<file path="config.mk">
export PLATFORM = asap7
export DESIGN_NAME = conv45_window_scheduler_flat
export DESIGN_NICKNAME = d
export VERILOG_FILES = /design/src/rtl/conv45_window_scheduler_if.sv /design/src/rtl/conv45_window_scheduler.sv /design/src/flat_wrapper.sv
export SDC_FILE = /design/constraint.sdc
export NUM_CORES = 1
export LEC_CHECK = 0
export BUFFER_PORTS_ARGS = -buffer_cell BUFx3_ASAP7_75t_R
export CAP_MARGIN = 20
export CORE_MARGIN = 1
export CORE_UTILIZATION = 40
export CORNER = WC
export CTS_BUF_LIST = BUFx16f_ASAP7_75t_R
export DETAILED_ROUTE_END_ITERATION = 7
export SYNTH_ARGS = -nofsm -noshare
export SYNTH_HDL_FRONTEND = slang
export SYNTH_SLANG_ARGS = --single-unit
</file>
<file path="constraint.sdc">
# times in ps, capacitances in fF
create_clock -name clk -period 1920 [get_ports clk]
set_input_delay 480 -clock clk [delete_from_list [all_inputs] [get_ports clk]]
set_output_delay 480 -clock clk [all_outputs]
set_load 0.5 [all_outputs]
</file>
<file path="src/rtl/conv45_window_scheduler_if.sv">
// Read-side and result-stream signals of the 45-degree Gabor window scheduler.
// The master is the scheduler; the slave side is BRAM, window registers and downstream.
interface conv45_window_scheduler_if #(
  parameter int unsigned ADDR_W = 19,
  parameter int unsigned CW     = 10
);
  logic              rd_en;
  logic [ADDR_W-1:0] rd_addr;
  logic              pix_valid;
  logic              pipe_en;
  logic              out_valid;
  logic              out_ready;
  logic [CW-1:0]     out_x;
  logic [CW-1:0]     out_y;
  logic              out_last;

  modport master (
    output rd_en, rd_addr, pix_valid, pipe_en,
    output out_valid, out_x, out_y, out_last,
    input  out_ready
  );

  modport slave (
    input  rd_en, rd_addr, pix_valid, pipe_en,
    input  out_valid, out_x, out_y, out_last,
    output out_ready
  );
endinterface

</file>
<file path="src/rtl/conv45_window_scheduler.sv">
// Raster-scan frame sequencer: issues BRAM reads, tags each pixel with row/col,
// masks incomplete 5x5 windows and keeps a stallable valid pipeline to the result.
module conv45_window_scheduler #(
  parameter int unsigned IMG_W    = 516,
  parameter int unsigned IMG_H    = 516,
  parameter int unsigned ADDR_W   = 19,
  parameter int unsigned KERNEL   = 5,
  parameter int unsigned PIPE_LAT = 2,
  parameter int unsigned CW       = 10
) (
  input  logic clk,
  input  logic rst,
  input  logic start_i,
  output logic busy_o,
  output logic done_o,
  conv45_window_scheduler_if.master bus
);

  localparam int unsigned COL_W  = $clog2(IMG_W);
  localparam int unsigned ROW_W  = $clog2(IMG_H);
  localparam int unsigned NPIX   = IMG_W * IMG_H;
  localparam int unsigned MARGIN = KERNEL - 1;
  localparam int unsigned CTR    = (KERNEL - 1) / 2;
  localparam int unsigned NST    = PIPE_LAT;

  typedef enum logic [1:0] {
    S_IDLE  = 2'd0,
    S_RUN   = 2'd1,
    S_DRAIN = 2'd2,
    S_DONE  = 2'd3
  } state_e;

  state_e state_q, state_d;
  logic   busy_q, done_q;

  logic [COL_W-1:0]  col_q, col_d;
  logic [ROW_W-1:0]  row_q, row_d;
  logic [ADDR_W-1:0] addr_q, addr_d;

  // Tag pipeline between the read stage and the output registers.
  logic             v_q     [NST];
  logic             ok_q    [NST];
  logic             last_q  [NST];
  logic [COL_W-1:0] col_t_q [NST];
  logic [ROW_W-1:0] row_t_q [NST];

  logic          out_valid_q;
  logic          out_last_q;
  logic [CW-1:0] out_x_q;
  logic [CW-1:0] out_y_q;

  logic stall_c;
  logic rd_en_c;
  logic last_rd_c;
  logic ok_c;
  logic last_c;
  logic any_v_c;
  logic fin_ok_c;

  assign stall_c   = out_valid_q & ~bus.out_ready;
  assign rd_en_c   = (state_q == S_RUN) & ~stall_c;
  assign last_rd_c = rd_en_c & (addr_q == ADDR_W'(NPIX - 1));

  assign ok_c   = (row_q >= ROW_W'(MARGIN)) & (col_q >= COL_W'(MARGIN));
  assign last_c = (row_q == ROW_W'(IMG_H - 1)) & (col_q == COL_W'(IMG_W - 1));

  assign fin_ok_c = v_q[NST-1] & ok_q[NST-1];

  always_comb begin : any_valid
    any_v_c = 1'b0;
    for (int i = 0; i < int'(NST); i++) begin
      any_v_c = any_v_c | v_q[i];
    end
  end

  // Next-state logic; DRAIN finishes once the final result leaves without stalling.
  always_comb begin : fsm_next
    state_d = state_q;
    case (state_q)
      S_IDLE:  if (start_i) state_d = S_RUN;
      S_RUN:   if (last_rd_c) state_d = S_DRAIN;
      S_DRAIN: if (!any_v_c && !stall_c) state_d = S_DONE;
      S_DONE:  state_d = S_IDLE;
      default: state_d = S_IDLE;
    endcase
  end

  always_ff @(posedge clk or posedge rst) begin : fsm_reg
    if (rst) begin
      state_q <= S_IDLE;
      busy_q  <= 1'b0;
      done_q  <= 1'b0;
    end else begin
      state_q <= state_d;
      busy_q  <= (state_d == S_RUN) || (state_d == S_DRAIN);
      done_q  <= (state_d == S_DONE);
    end
  end

  // Raster counters; the address is a plain incrementer to avoid a multiplier.
  always_comb begin : cnt_next
    col_d  = col_q;
    row_d  = row_q;
    addr_d = addr_q;
    if ((state_q == S_IDLE) && start_i) begin
      col_d  = '0;
      row_d  = '0;
      addr_d = '0;
    end else if (rd_en_c) begin
      addr_d = addr_q + ADDR_W'(1);
      if (col_q == COL_W'(IMG_W - 1)) begin
        col_d = '0;
        if (row_q != ROW_W'(IMG_H - 1)) begin
          row_d = row_q + ROW_W'(1);
        end
      end else begin
        col_d = col_q + COL_W'(1);
      end
    end
  end

  always_ff @(posedge clk or posedge rst) begin : cnt_reg
    if (rst) begin
      col_q  <= '0;
      row_q  <= '0;
      addr_q <= '0;
    end else begin
      col_q  <= col_d;
      row_q  <= row_d;
      addr_q <= addr_d;
    end
  end

  // Stage 0 captures every issued read, masked or not, so the line buffers fill.
  always_ff @(posedge clk or posedge rst) begin : tag_pipe
    if (rst) begin
      for (int i = 0; i < int'(NST); i++) begin
        v_q[i]     <= 1'b0;
        ok_q[i]    <= 1'b0;
        last_q[i]  <= 1'b0;
        col_t_q[i] <= '0;
        row_t_q[i] <= '0;
      end
    end else if (!stall_c) begin
      v_q[0]     <= rd_en_c;
      ok_q[0]    <= ok_c;
      last_q[0]  <= last_c;
      col_t_q[0] <= col_q;
      row_t_q[0] <= row_q;
      for (int i = 1; i < int'(NST); i++) begin
        v_q[i]     <= v_q[i-1];
        ok_q[i]    <= ok_q[i-1];
        last_q[i]  <= last_q[i-1];
        col_t_q[i] <= col_t_q[i-1];
        row_t_q[i] <= row_t_q[i-1];
      end
    end
  end

  // Result registers; coordinates only move for unmasked windows.
  always_ff @(posedge clk or posedge rst) begin : out_reg
    if (rst) begin
      out_valid_q <= 1'b0;
      out_last_q  <= 1'b0;
      out_x_q     <= '0;
      out_y_q     <= '0;
    end else if (!stall_c) begin
      out_valid_q <= fin_ok_c;
      out_last_q  <= fin_ok_c & last_q[NST-1];
      if (fin_ok_c) begin
        out_x_q <= CW'(col_t_q[NST-1]) - CW'(CTR);
        out_y_q <= CW'(row_t_q[NST-1]) - CW'(CTR);
      end
    end
  end

  assign busy_o        = busy_q;
  assign done_o        = done_q;
  assign bus.rd_en     = rd_en_c;
  assign bus.rd_addr   = addr_q;
  assign bus.pix_valid = v_q[0];
  assign bus.pipe_en   = ~stall_c;
  assign bus.out_valid = out_valid_q;
  assign bus.out_last  = out_last_q;
  assign bus.out_x     = out_x_q;
  assign bus.out_y     = out_y_q;

endmodule

</file>
<file path="src/flat_wrapper.sv">
// flat-port wrapper written by rule: the top's interface ports become plain ports
module conv45_window_scheduler_flat 
#(
  parameter int unsigned IMG_W    = 516,
  parameter int unsigned IMG_H    = 516,
  parameter int unsigned ADDR_W   = 19,
  parameter int unsigned KERNEL   = 5,
  parameter int unsigned PIPE_LAT = 2,
  parameter int unsigned CW       = 10
)
  (clk, rst, start_i, busy_o, done_o, bus_rd_en, bus_rd_addr, bus_pix_valid, bus_pipe_en, bus_out_valid, bus_out_x, bus_out_y, bus_out_last, bus_out_ready);
  conv45_window_scheduler_if #(.ADDR_W(ADDR_W), .CW(CW)) bus_i ();
  input  logic clk;
  input  logic rst;
  input  logic start_i;
  output logic busy_o;
  output logic done_o;
  output wire logic [$bits(bus_i.rd_en)-1:0] bus_rd_en;
  output wire logic [$bits(bus_i.rd_addr)-1:0] bus_rd_addr;
  output wire logic [$bits(bus_i.pix_valid)-1:0] bus_pix_valid;
  output wire logic [$bits(bus_i.pipe_en)-1:0] bus_pipe_en;
  output wire logic [$bits(bus_i.out_valid)-1:0] bus_out_valid;
  output wire logic [$bits(bus_i.out_x)-1:0] bus_out_x;
  output wire logic [$bits(bus_i.out_y)-1:0] bus_out_y;
  output wire logic [$bits(bus_i.out_last)-1:0] bus_out_last;
  input wire logic [$bits(bus_i.out_ready)-1:0] bus_out_ready;
  assign bus_rd_en = bus_i.rd_en;
  assign bus_rd_addr = bus_i.rd_addr;
  assign bus_pix_valid = bus_i.pix_valid;
  assign bus_pipe_en = bus_i.pipe_en;
  assign bus_out_valid = bus_i.out_valid;
  assign bus_out_x = bus_i.out_x;
  assign bus_out_y = bus_i.out_y;
  assign bus_out_last = bus_i.out_last;
  assign bus_i.out_ready = bus_out_ready;
  conv45_window_scheduler #(.IMG_W(IMG_W), .IMG_H(IMG_H), .ADDR_W(ADDR_W), .KERNEL(KERNEL), .PIPE_LAT(PIPE_LAT), .CW(CW)) u_core (.clk(clk), .rst(rst), .start_i(start_i), .busy_o(busy_o), .done_o(done_o), .bus(bus_i));
endmodule
</file>
<file path="asap7_excerpts/config.mk">
# Excerpt of asap7/config.mk
# The design's config.mk overrides what is set with ?=.
export DONT_USE_CELLS          = *x1p*_ASAP7* *xp*_ASAP7*
export DONT_USE_CELLS          += SDF* ICG*
export IO_PLACER_H             ?= M4
export IO_PLACER_V             ?= M5
export MIN_ROUTING_LAYER       ?= M2
export MIN_CLK_ROUTING_LAYER   ?= M4
export MAX_ROUTING_LAYER       ?= M7
</file>
<file path="asap7_excerpts/tech.lef">
# Excerpt of asap7/lef/asap7_tech_1x_201209.lef
LAYER M2
  TYPE ROUTING ;
  DIRECTION HORIZONTAL ;
  WIDTH 0.018 ;
  PITCH 0.045 0.036 ;
END M2
LAYER M3
  TYPE ROUTING ;
  DIRECTION VERTICAL ;
  PITCH 0.036 ;
  WIDTH 0.018 ;
END M3
LAYER M4
  TYPE ROUTING ;
  DIRECTION HORIZONTAL ;
  PITCH 0.048 ;
  WIDTH 0.024 ;
END M4
LAYER M5
  TYPE ROUTING ;
  DIRECTION VERTICAL ;
  PITCH 0.048 ;
  WIDTH 0.024 ;
END M5
LAYER M6
  TYPE ROUTING ;
  DIRECTION HORIZONTAL ;
  PITCH 0.064 ;
  WIDTH 0.032 ;
END M6
LAYER M7
  TYPE ROUTING ;
  DIRECTION VERTICAL ;
  PITCH 0.064 ;
  WIDTH 0.032 ;
  TYPE ROUTING ;
  DIRECTION VERTICAL ;
END M7
# Excerpt of asap7/lef/asap7sc7p5t_28_R_1x_220121a.lef
SITE asap7sc7p5t
  CLASS CORE ;
  SIZE 0.054 BY 0.270 ;
END asap7sc7p5t
</file>
<file path="asap7_excerpts/setRC.tcl">
# Excerpt of asap7/setRC.tcl
# Resistance in kohm and capacitance in fF, per um of wire. Final timing uses extracted values instead.
set_layer_rc -layer M2 -resistance 4.62311E-02 -capacitance 1.84542E-01
set_layer_rc -layer M3 -resistance 3.63251E-02 -capacitance 1.53955E-01
set_layer_rc -layer M4 -resistance 2.03083E-02 -capacitance 1.89434E-01
set_layer_rc -layer M5 -resistance 1.93005E-02 -capacitance 1.71593E-01
set_layer_rc -layer M6 -resistance 1.18619E-02 -capacitance 1.76146E-01
set_layer_rc -layer M7 -resistance 1.25311E-02 -capacitance 1.47030E-01
set_wire_rc -signal -resistance 3.23151E-02 -capacitance 1.73323E-01
set_wire_rc -clock -resistance 5.13971E-02 -capacitance 1.44549E-01
</file>
<file path="asap7_excerpts/cells.lib">
/* Excerpt of the cell library that the flow read, with its values unchanged. Cells: for some kinds
   of gate, the type with the most total area after synthesis of the first run. It also covers part
   of the worst setup path after synthesis of the first run. Some of that path's arcs have their
   delay table, with only the index points near the path's slews and loads. All files have the units
   and conditions of the first. Other cells, attributes and tables are omitted. */
/* asap7/lib/NLDM/asap7sc7p5t_AO_RVT_SS_nldm_211120.lib.gz */
library (asap7sc7p5t_AO_RVT_SS_nldm_211120) {
  delay_model : table_lookup;
  capacitive_load_unit (1,ff);
  leakage_power_unit : "1pW";
  time_unit : "1ps";
  voltage_unit : "1V";
  nom_temperature : 100;
  nom_voltage : 0.63;
  operating_conditions (PVT_0P63V_100C) {
    process : 1;
    temperature : 100;
    voltage : 0.63;
  }
  cell (AOI21x1_ASAP7_75t_R) {
    area : 0.11664;
    leakage_power () {
      value : 1808.77;
    }
    pin (Y) {
      direction : output;
      function : "(!A1 * !B) + (!A2 * !B)";
      max_capacitance : 23.04;
    }
    pin (A1) {
      direction : input;
      capacitance : 1.02945;
    }
    pin (A2) {
      direction : input;
      capacitance : 0.885352;
    }
    pin (B) {
      direction : input;
      capacitance : 1.06635;
    }
  }
}
/* asap7/lib/NLDM/asap7sc7p5t_INVBUF_RVT_SS_nldm_220122.lib.gz */
library (asap7sc7p5t_INVBUF_RVT_SS_nldm_211120) {
  lu_table_template (delay_template_7x7_x1) {
    variable_1 : input_net_transition;
    variable_2 : total_output_net_capacitance;
  }
  cell (BUFx2_ASAP7_75t_R) {
    area : 0.0729;
    pin (Y) {
      direction : output;
      function : "A";
      max_capacitance : 92.16;
      timing () {
        related_pin : "A";
        timing_sense : positive_unate;
        timing_type : combinational;
        cell_rise (delay_template_7x7_x1) {
          index_1 ("10, 20, 40, 80, 160");
          index_2 ("2.88, 5.76, 11.52");
          values ( \
            "31.6256, 41.1868, 59.9505", \
            "35.1704, 44.8399, 63.53", \
            "41.9959, 51.6744, 70.2806", \
            "52.3365, 62.1418, 80.8792", \
            "66.7068, 76.5867, 95.437" \
          );
        }
      }
    }
    pin (A) {
      direction : input;
      capacitance : 0.5065;
    }
  }
  cell (INVx1_ASAP7_75t_R) {
    area : 0.04374;
    pin (Y) {
      direction : output;
      function : "!A";
      max_capacitance : 46.08;
      timing () {
        related_pin : "A";
        timing_sense : negative_unate;
        timing_type : combinational;
        cell_rise (delay_template_7x7_x1) {
          index_1 ("40, 80");
          index_2 ("0.72, 1.44, 2.88");
          values ( \
            "20.1677, 26.8262, 36.9058", \
            "26.7299, 36.0015, 49.924" \
          );
        }
      }
    }
    pin (A) {
      direction : input;
      capacitance : 0.578766;
    }
  }
}
/* asap7/lib/NLDM/asap7sc7p5t_SEQ_RVT_SS_nldm_220123.lib */
library (asap7sc7p5t_SEQ_RVT_SS_nldm_220123) {
  cell (DFFASRHQNx1_ASAP7_75t_R) {
    area : 0.37908;
    leakage_power () {
      value : 4004.39;
    }
    pin (QN) {
      direction : output;
      function : "IQN";
      max_capacitance : 46.08;
    }
    pin (CLK) {
      direction : input;
      capacitance : 0.433982;
    }
    pin (D) {
      direction : input;
      capacitance : 0.527811;
    }
    pin (RESETN) {
      direction : input;
      capacitance : 0.704025;
    }
    pin (SETN) {
      direction : input;
      capacitance : 1.02641;
    }
    ff (IQN,IQNN) {
      clear : "!SETN";
      clocked_on : "CLK";
      next_state : "!D";
      preset : "!RESETN";
    }
  }
}
/* asap7/lib/NLDM/asap7sc7p5t_SIMPLE_RVT_SS_nldm_211120.lib.gz */
library (asap7sc7p5t_SIMPLE_RVT_SS_nldm_211120) {
  lu_table_template (delay_template_7x7_x1) {
    variable_1 : input_net_transition;
    variable_2 : total_output_net_capacitance;
  }
  cell (AND2x2_ASAP7_75t_R) {
    area : 0.08748;
    leakage_power () {
      value : 2258.46;
    }
    pin (Y) {
      direction : output;
      function : "(A * B)";
      max_capacitance : 92.16;
    }
    pin (A) {
      direction : input;
      capacitance : 0.447496;
    }
    pin (B) {
      direction : input;
      capacitance : 0.490388;
    }
  }
  cell (NOR2x2_ASAP7_75t_R) {
    area : 0.1458;
    pin (Y) {
      direction : output;
      function : "(!A * !B)";
      max_capacitance : 92.16;
      timing () {
        related_pin : "B";
        timing_sense : negative_unate;
        timing_type : combinational;
        cell_fall (delay_template_7x7_x1) {
          index_1 ("5, 10");
          index_2 ("2.88, 5.76");
          values ( \
            "13.9895, 21.1008", \
            "15.7406, 22.9417" \
          );
        }
      }
    }
    pin (A) {
      direction : input;
      capacitance : 1.81013;
    }
    pin (B) {
      direction : input;
      capacitance : 1.92722;
    }
  }
  cell (XNOR2x2_ASAP7_75t_R) {
    area : 0.16038;
    leakage_power () {
      value : 3279.96;
    }
    pin (Y) {
      direction : output;
      function : "(A * B) + (!A * !B)";
      max_capacitance : 92.16;
    }
    pin (A) {
      direction : input;
      capacitance : 0.902191;
    }
    pin (B) {
      direction : input;
      capacitance : 0.858791;
    }
  }
}
</file>
The excerpt's cells in the synthesized netlist of the first run
instances and area
  library cell      count  total area (um^2)
  DFFASRHQNx1       111    42.078
  AND2x2            76     6.648
  AOI21x1           43     5.016
  XNOR2x2           19     3.047
  INVx1             52     2.274
  BUFx2             23     1.677
  NOR2x2            1      0.146
  other types (29)  199    20.470
  total             524    81.356

Slew, load and delay along the worst setup path after synthesis of the first run
Ideal clock, no wire load.

start of the path
  path kind = input to output
  input arrival = 480.0 ps

arcs
  library cell  pins  edges       input transition (ps)  load capacitance (fF)  cell delay (ps)  arrival at the output (ps)
  NOR2x2        B->Y  rise->fall  0.0                    4.78                   16.9             496.9
  INVx1         A->Y  fall->rise  44.1                   0.94                   22.9             519.8
  BUFx2         A->Y  rise->rise  26.8                   7.00                   51.2             571.0
  BUFx2         A->Y  rise->rise  55.0                   8.75                   65.3             636.3

at the end point
  arrival = 636.3 ps
  required time = 1,440.0 ps
  setup slack = 803.7 ps

==> run metrics, run 1 <==
setup TNS 0 ps; total number of clock tree sinks 111; overall die width 16.3 um; critical path's most frequent cell BUFx3_ASAP7_75t_R; number of hold buffers added after CTS 0; post-route antenna net violation count 0; final setup vio count 0; most instantiated flip-flop cell in the synthesis netlist DFFASRHQNx1_ASAP7_75t_R; largest area contributor in the synthesized netlist DFFASRHQNx1_ASAP7_75t_R; input/output buffers 49; worst-path fanout max 40; clock tree from TritonCTS built; std cell rows 52; signal arrival time at the worst endpoint 830 ps; CP max-delay cell BUFx2_ASAP7_75t_R; fraction of layout instances using a drive strength above 1 31.3%; share of the synthesized area in the top cell type 51.7%; length of the first detailed-routing pass in iterations 4; worst hold path type flip-flop to flip-flop; Die Span Y 16.3 um; initial core utilization 40.8%; fmax 764 MHz; TritonCTS Buffers 9; CP Launch Type input port; FF+latch count, synth 111; outcome finished clean; element type at the critical path end output port; Final min period 1310 ps; clock buffer depth 2; Synth area leaders DFFASRHQNx1_ASAP7_75t_R, AND2x2_ASAP7_75t_R, AOI21x1_ASAP7_75t_R, XNOR2x2_ASAP7_75t_R, OAI21x1_ASAP7_75t_R; reported max-cap violation count 0; number of warnings printed during yosys synthesis 1; post-synthesis sequential area ratio 51.7%; reg-to-reg critical path endpoint u_core.row_q[3]$_DFFE_PP0P_; vias per inst 6.40; worst setup path end bus_rd_en; final weighted congestion in routability-driven placement 0.552; worst reg2reg setup slack 1299 ps; die footprint 264 sq um; max_slew headroom 25.0%; crit path launch bus_out_ready; dominant cell by count in the synthesized netlist DFFASRHQNx1_ASAP7_75t_R; first-pass GRT wire length 2270 um; async set-reset flop share out of synthesis 100%; clock tree skew after final layout 5.27 ps; remaining global-route overflow 0; Detailed Route WL 1360 um; RR Startpoint u_core.bus.out_valid$_DFFE_PP0N_; clock slew at the register clock pins of the worst setup and hold paths 21 ps; number of inserted diodes 0; post-cts repair resize count 0; required time reported for the critical path endpoint 1440 ps; pwr dens 2290 mW/mm^2; cell depth of the worst setup path 6; post-CTS repair timing setup buffer count 0; Reg2Reg Depth 6; final-report max-slew violation count 0; RSZ-0062 raised after global routing false; Tcrit/Tclk final 68.2%; M3 wirelength from detailed routing 651 um; Cell Chain, Critical Path BUFx3 -> NOR2x2 -> BUFx2 -> OR3x1 -> INVx2 -> BUFx3; worst skew pair latency 68 ps; maximum vdd ir drop 0.637 mV; Global Route Usage Sum 6.54%; Iteration-0 DRC Markers 108; worst path buffer plus inverter count 4; post-placement cell count 753; Lkg Pwr 870 nW; total power 0.217 mW; class of the most critical setup path input port to output port; slew at the pin closest to its max-slew limit 240 ps; peak per-stage delay on the critical path 131 ps; maximum level of the CTS H-tree 3; amount of wire on M4 after detailed routing 114 um; placed wire-length estimate after detailed placement 954 um; buffer type at the clock tree root BUFx16f_ASAP7_75t_R; post-synthesis instance total 524; Core Area 199 sq um; Cell variety after synth 36; area growth from synthesis to layout 16.5%; boundary pin count 50; fill cell total of the finished layout 1008; pin count of the biggest net entering global routing 66; final hold violation count 0; via count of the first global-routing pass 4548; drt wl/cell 1.77 um; CP delay by family, top buffers and inverters; area of the mapped netlist 81.4 sq um; net count reported at finish 664; Layout Cells excl Fill 769; per-instance average area after synthesis 0.155 sq um; wl on M2 574 um; Remaining DRCs 0; commonest cells in the netlist DFFASRHQNx1_ASAP7_75t_R, AND2x2_ASAP7_75t_R, INVx1_ASAP7_75t_R, AOI21x1_ASAP7_75t_R, OR3x1_ASAP7_75t_R; via count 4919
[sequential cells by signal, indices dropped and copies added (netlist names), 2 cells and up]
register,cells
u_core.ok_q,2
u_core.bus.out_y,10
u_core.row_q,10
u_core.col_t_q,20
u_core.state_q,2
u_core.row_t_q,20
u_core.bus.rd_addr,19
u_core.col_q,10
u_core.last_q,2
u_core.bus.out_x,10
[routing by layer]
layer  track usage (%)  vias to the layer above  part of all wire (%)
M1                   -                     1883                     -
M2                15.8                     2804                    42
M3                12.4                      214                    48
M4                2.25                       18                   8.4
M5                1.76                        0                   1.7
M6                   0                        0                     0
M7                   0                        -                     0
[per-stage QoR]
step	utilization [%]	area, sq um	setup WS (ps)	hold slack, ps
6_report	47.5	94.7	610	75.6
4_1_cts	47.5	94.7	606	78.5
2_1_floorplan	-	86.2	804	79.4
3_3_place_gp	45.5	90.8	610	81.7
5_1_grt	47.5	94.7	593	80.4
3_5_place_dp	45.5	90.8	607	81.9
[worst min-delay path by stage]
stage,startpoint,to,slack [ps],cells past startpoint
2_1_floorplan,u_core.col_t_q[19]$_DFFE_PP0N_,u_core.col_t_q[9]$_DFFE_PP0N_,79,1
3_3_place_gp,u_core.row_t_q[10]$_DFFE_PP0N_,u_core.row_t_q[0]$_DFFE_PP0N_,82,1
3_5_place_dp,u_core.ok_q[1]$_DFFE_PP0N_,u_core.ok_q[0]$_DFFE_PP0N_,82,1
4_1_cts,u_core.ok_q[1]$_DFFE_PP0N_,u_core.ok_q[0]$_DFFE_PP0N_,79,1
5_1_grt,u_core.row_t_q[16]$_DFFE_PP0N_,u_core.row_t_q[6]$_DFFE_PP0N_,80,1
6_report,u_core.row_t_q[16]$_DFFE_PP0N_,u_core.row_t_q[6]$_DFFE_PP0N_,76,1
[final cells by class]
class                           count  area [sq um]  share of cell area, %
Clock buffer                        9          2.89                   3.05
Clock inverter                      7          1.09                   1.15
Inverter                           53          2.41                   2.54
Multi-Input combinational cell    321          33.8                   35.7
Sequential cell                   111          42.1                   44.4
Tap cell                          104          3.03                   3.20
Tie cell                          111          4.86                   5.12
Timing Repair Buffer               53          4.59                   4.85
[logic make-up after synthesis]
logic type             Yosys count  synth area share (%)
flip-flops                     111                  51.7
XOR/XNOR                        25                  4.95
AO/OA/AOI/OAI                  108                  14.8
buffers and inverters           91                  6.68
AND/OR/NAND/NOR                188                  21.8
other                            1                0.0538
[report_power, final]
part	switching, mW	internal, mW	leakage [nW]
Sequential	0.0183	0.0768	273
Clock	0.0218	0.0269	74.9
Combinational	0.0289	0.0430	523
[layout by cell type (no fill, tap or decap), types with 2 or more instances in the layout]
| cell type | synthesis | layout |
|---|---|---|
| AND2x2_ASAP7_75t_R | 76 | 76 |
| AND3x1_ASAP7_75t_R | 23 | 23 |
| AND3x2_ASAP7_75t_R | 3 | 3 |
| AND4x1_ASAP7_75t_R | 7 | 7 |
| AND5x1_ASAP7_75t_R | 4 | 4 |
| AO21x1_ASAP7_75t_R | 21 | 21 |
| AOI21x1_ASAP7_75t_R | 43 | 43 |
| BUFx16f_ASAP7_75t_R | 0 | 9 |
| BUFx2_ASAP7_75t_R | 23 | 3 |
| BUFx3_ASAP7_75t_R | 13 | 50 |
| CKINVDCx5p33_ASAP7_75t_R | 0 | 2 |
| DFFASRHQNx1_ASAP7_75t_R | 111 | 111 |
| INVx1_ASAP7_75t_R | 52 | 50 |
| INVx2_ASAP7_75t_R | 1 | 2 |
| INVx4_ASAP7_75t_R | 0 | 3 |
| NAND2x1_ASAP7_75t_R | 14 | 14 |
| NOR2x1_ASAP7_75t_R | 4 | 4 |
| NOR3x1_ASAP7_75t_R | 5 | 5 |
| OA211x2_ASAP7_75t_R | 9 | 9 |
| OA21x2_ASAP7_75t_R | 9 | 9 |
| OAI21x1_ASAP7_75t_R | 22 | 22 |
| OAI22x1_ASAP7_75t_R | 2 | 2 |
| OR2x2_ASAP7_75t_R | 9 | 9 |
| OR3x1_ASAP7_75t_R | 24 | 24 |
| OR4x1_ASAP7_75t_R | 9 | 9 |
| OR5x1_ASAP7_75t_R | 4 | 4 |
| TIEHIx1_ASAP7_75t_R | 1 | 111 |
| XNOR2x2_ASAP7_75t_R | 19 | 19 |
| XOR2x2_ASAP7_75t_R | 5 | 5 |
Note: power is estimated with default switching activity, not from simulation.
==> inputs of run 2 (changes only) <==
- clock period: 1920 -> 1200 ps (I/O delays scaled with it)
==> run 2 against run 1 <==
Effect of this change: sequential cell count did not move; clock skew fell by 0.17 ps; critical path type unchanged; first-iteration DRC count fell by 19%; die area did not move; highest routed layer unchanged; non-clock buffer count did not move; largest cell class unchanged; largest power group unchanged; sequential share of layout area rose by 0.21 points; via count fell by 0.59%.
==> run metrics, run 2 (same netlist as run 1, synthesis figures left out) <==
input/output buffers 49 (unchanged); CP max-delay cell OR3x1_ASAP7_75t_R; worst-path fanout max 17 (-57%); buffer type at the clock tree root BUFx16f_ASAP7_75t_R; class of the most critical setup path input port to output port; length of the first detailed-routing pass in iterations 4 (unchanged); CP Launch Type input port; worst hold path type flip-flop to flip-flop; Lkg Pwr 870 nW (about the same); first-pass GRT wire length 2290 um (+0.62%); Clk network pwr share 22.1% (-0.4 points); post-cts repair resize count 0 (unchanged); total power 0.344 mW (+59%); TritonCTS Buffers 9 (unchanged); outcome finished clean; clock tree skew after final layout 5.10 ps (-0.168 ps); worst skew pair latency 68 ps (about the same); boundary pin count 50 (unchanged); wl on M2 570 um (-0.70%); power share of the sequential group 44.3% (+0.3 points); via count 4890 (-0.59%); amount of wire on M4 after detailed routing 105 um (-7.9%); max_slew headroom 28.1% (+3.1 points); pwr dens 3650 mW/mm^2 (+60%); pin count of the biggest net entering global routing 61 (-7.6%); Global Route Usage Sum 6.50% (-0.031 points); top library cells by usage in the layout, fill and taps aside DFFASRHQNx1_ASAP7_75t_R, TIEHIx1_ASAP7_75t_R, AND2x2_ASAP7_75t_R; reported max-cap violation count 0 (unchanged); number of hold buffers added after CTS 0 (unchanged); post-CTS repair timing setup buffer count 0 (unchanged); fraction of layout instances using a drive strength above 1 31.1% (-0.15 points); cell internal pwr 0.234 mW (+60%); remaining global-route overflow 0 (unchanged); smallest hold slack 76.8 ps (+1.20 ps); Detailed Route WL 1350 um (-1.0%); die footprint 264 sq um (unchanged); overall die width 16.3 um (unchanged); M3 wirelength from detailed routing 656 um (+0.77%); drt wl/cell 1.76 um (-1.0%); Remaining DRCs 0 (unchanged); placed wire-length estimate after detailed placement 959 um (+0.50%); required time reported for the critical path endpoint 900 ps (-540 ps); vias per inst 6.36 (-0.59%); Tcrit/Tclk final 67.9%; maximum level of the CTS H-tree 3 (unchanged); maximum vdd ir drop 1.23 mV (+93%); element type at the critical path end output port; via count of the first global-routing pass 4572 (+0.53%); Final min period 814 ps; slew at the pin closest to its max-slew limit 230 ps (-9.86 ps); Die Span Y 16.3 um (unchanged); Layout Cells excl Fill 769 (unchanged); post-placement cell count 753 (unchanged); final setup vio count 0 (unchanged); number of inserted diodes 0 (unchanged); final-report max-slew violation count 0 (unchanged); clock tree from TritonCTS built; switching power summed over all nets 0.109 mW (+58%); clock buffer depth 2 (unchanged); area growth from synthesis to layout 15.9%; std cell rows 52 (unchanged); dpl ws 385 ps (-222 ps); critical path's most frequent cell BUFx3_ASAP7_75t_R; signal arrival time at the worst endpoint 514 ps (-315 ps); final hold violation count 0 (unchanged); final weighted congestion in routability-driven placement 0.539 (-2.4%); Net Sw Frac 31.7% (-0.22 points); total number of clock tree sinks 111 (unchanged); peak per-stage delay on the critical path 68 ps (-63 ps); combinational fraction of design power 33.6% (+0.2 points); Core Area 199 sq um (unchanged); Cell Chain, Critical Path BUFx3 -> NOR2x2 -> OR3x1 -> INVx2 -> BUFx3; post-route antenna net violation count 0 (unchanged); fmax 1230 MHz; crit path setup slack, layout 386 ps (-225 ps); initial core utilization 40.8% (unchanged); Iteration-0 DRC Markers 88 (-19%); setup TNS 0 ps (unchanged); RSZ-0062 raised after global routing false; clock slew at the register clock pins of the worst setup and hold paths 19 ps (about the same); net count reported at finish 664 (unchanged)
## run 2: worst max-delay path, delay by kind of cell
family / cells / cell delay (ps)
buffers and inverters: 3 / 92
AND/OR/NAND/NOR: 2 / 121
## run 2: layout make-up
cell class	instances	area, sq um
sequential	111	42.1
timing repair buffer	53	4.64
fill	1011	105
clock inverter	7	0.598
clock buffer	9	2.89
multi-input combinational	321	33.8
tap	104	3.03
inverter	53	2.41
tie	111	4.86
## run 2: routing by layer
layer	GRT usage (%)	up-vias	part of all wire (%)
M5	1.34	0	1.3
M1	-	1883	-
M3	12.5	204	49
M6	0	0	0
M4	2.32	18	7.8
M7	0	-	0
M2	15.8	2785	42
## run 2: per-stage QoR
step / instance area, sq um / utilization [%]
2_1_floorplan: 86.2 / -
3_3_place_gp: 90.8 / 45.5
3_5_place_dp: 90.8 / 45.5
4_1_cts: 94.3 / 47.3
5_1_grt: 94.3 / 47.3
6_report: 94.3 / 47.3
## run 2: worst paths after layout
check                                                       from                                 to  slack [ps]  depth (start not counted)
worst max-delay path                               bus_out_ready                          bus_rd_en         386                          5
worst min-delay path              u_core.row_t_q[13]$_DFFE_PP0N_      u_core.row_t_q[3]$_DFFE_PP0N_          77                          1
worst max register to register  u_core.bus.out_valid$_DFFE_PP0N_       u_core.last_q[1]$_DFFE_PP0N_         687                          5
worst min register to register    u_core.row_t_q[13]$_DFFE_PP0N_      u_core.row_t_q[3]$_DFFE_PP0N_          77                          1
max in group asynchronous                                    rst  u_core.bus.rd_addr[9]$_DFFE_PP0P_         729                          3
min in group asynchronous                                    rst    u_core.bus.out_x[2]$_DFFE_PP0P_         269                          2
## run 2: power by group through the flow
stage               logic, mW  clock network [mW]  registers (mW)
finish                  0.116              0.0762           0.152
global route            0.123              0.0796           0.155
CTS                     0.117              0.0773           0.153
detailed placement      0.117                   0           0.154
global placement        0.116                   0           0.154
floorplan              0.0984                   0           0.147
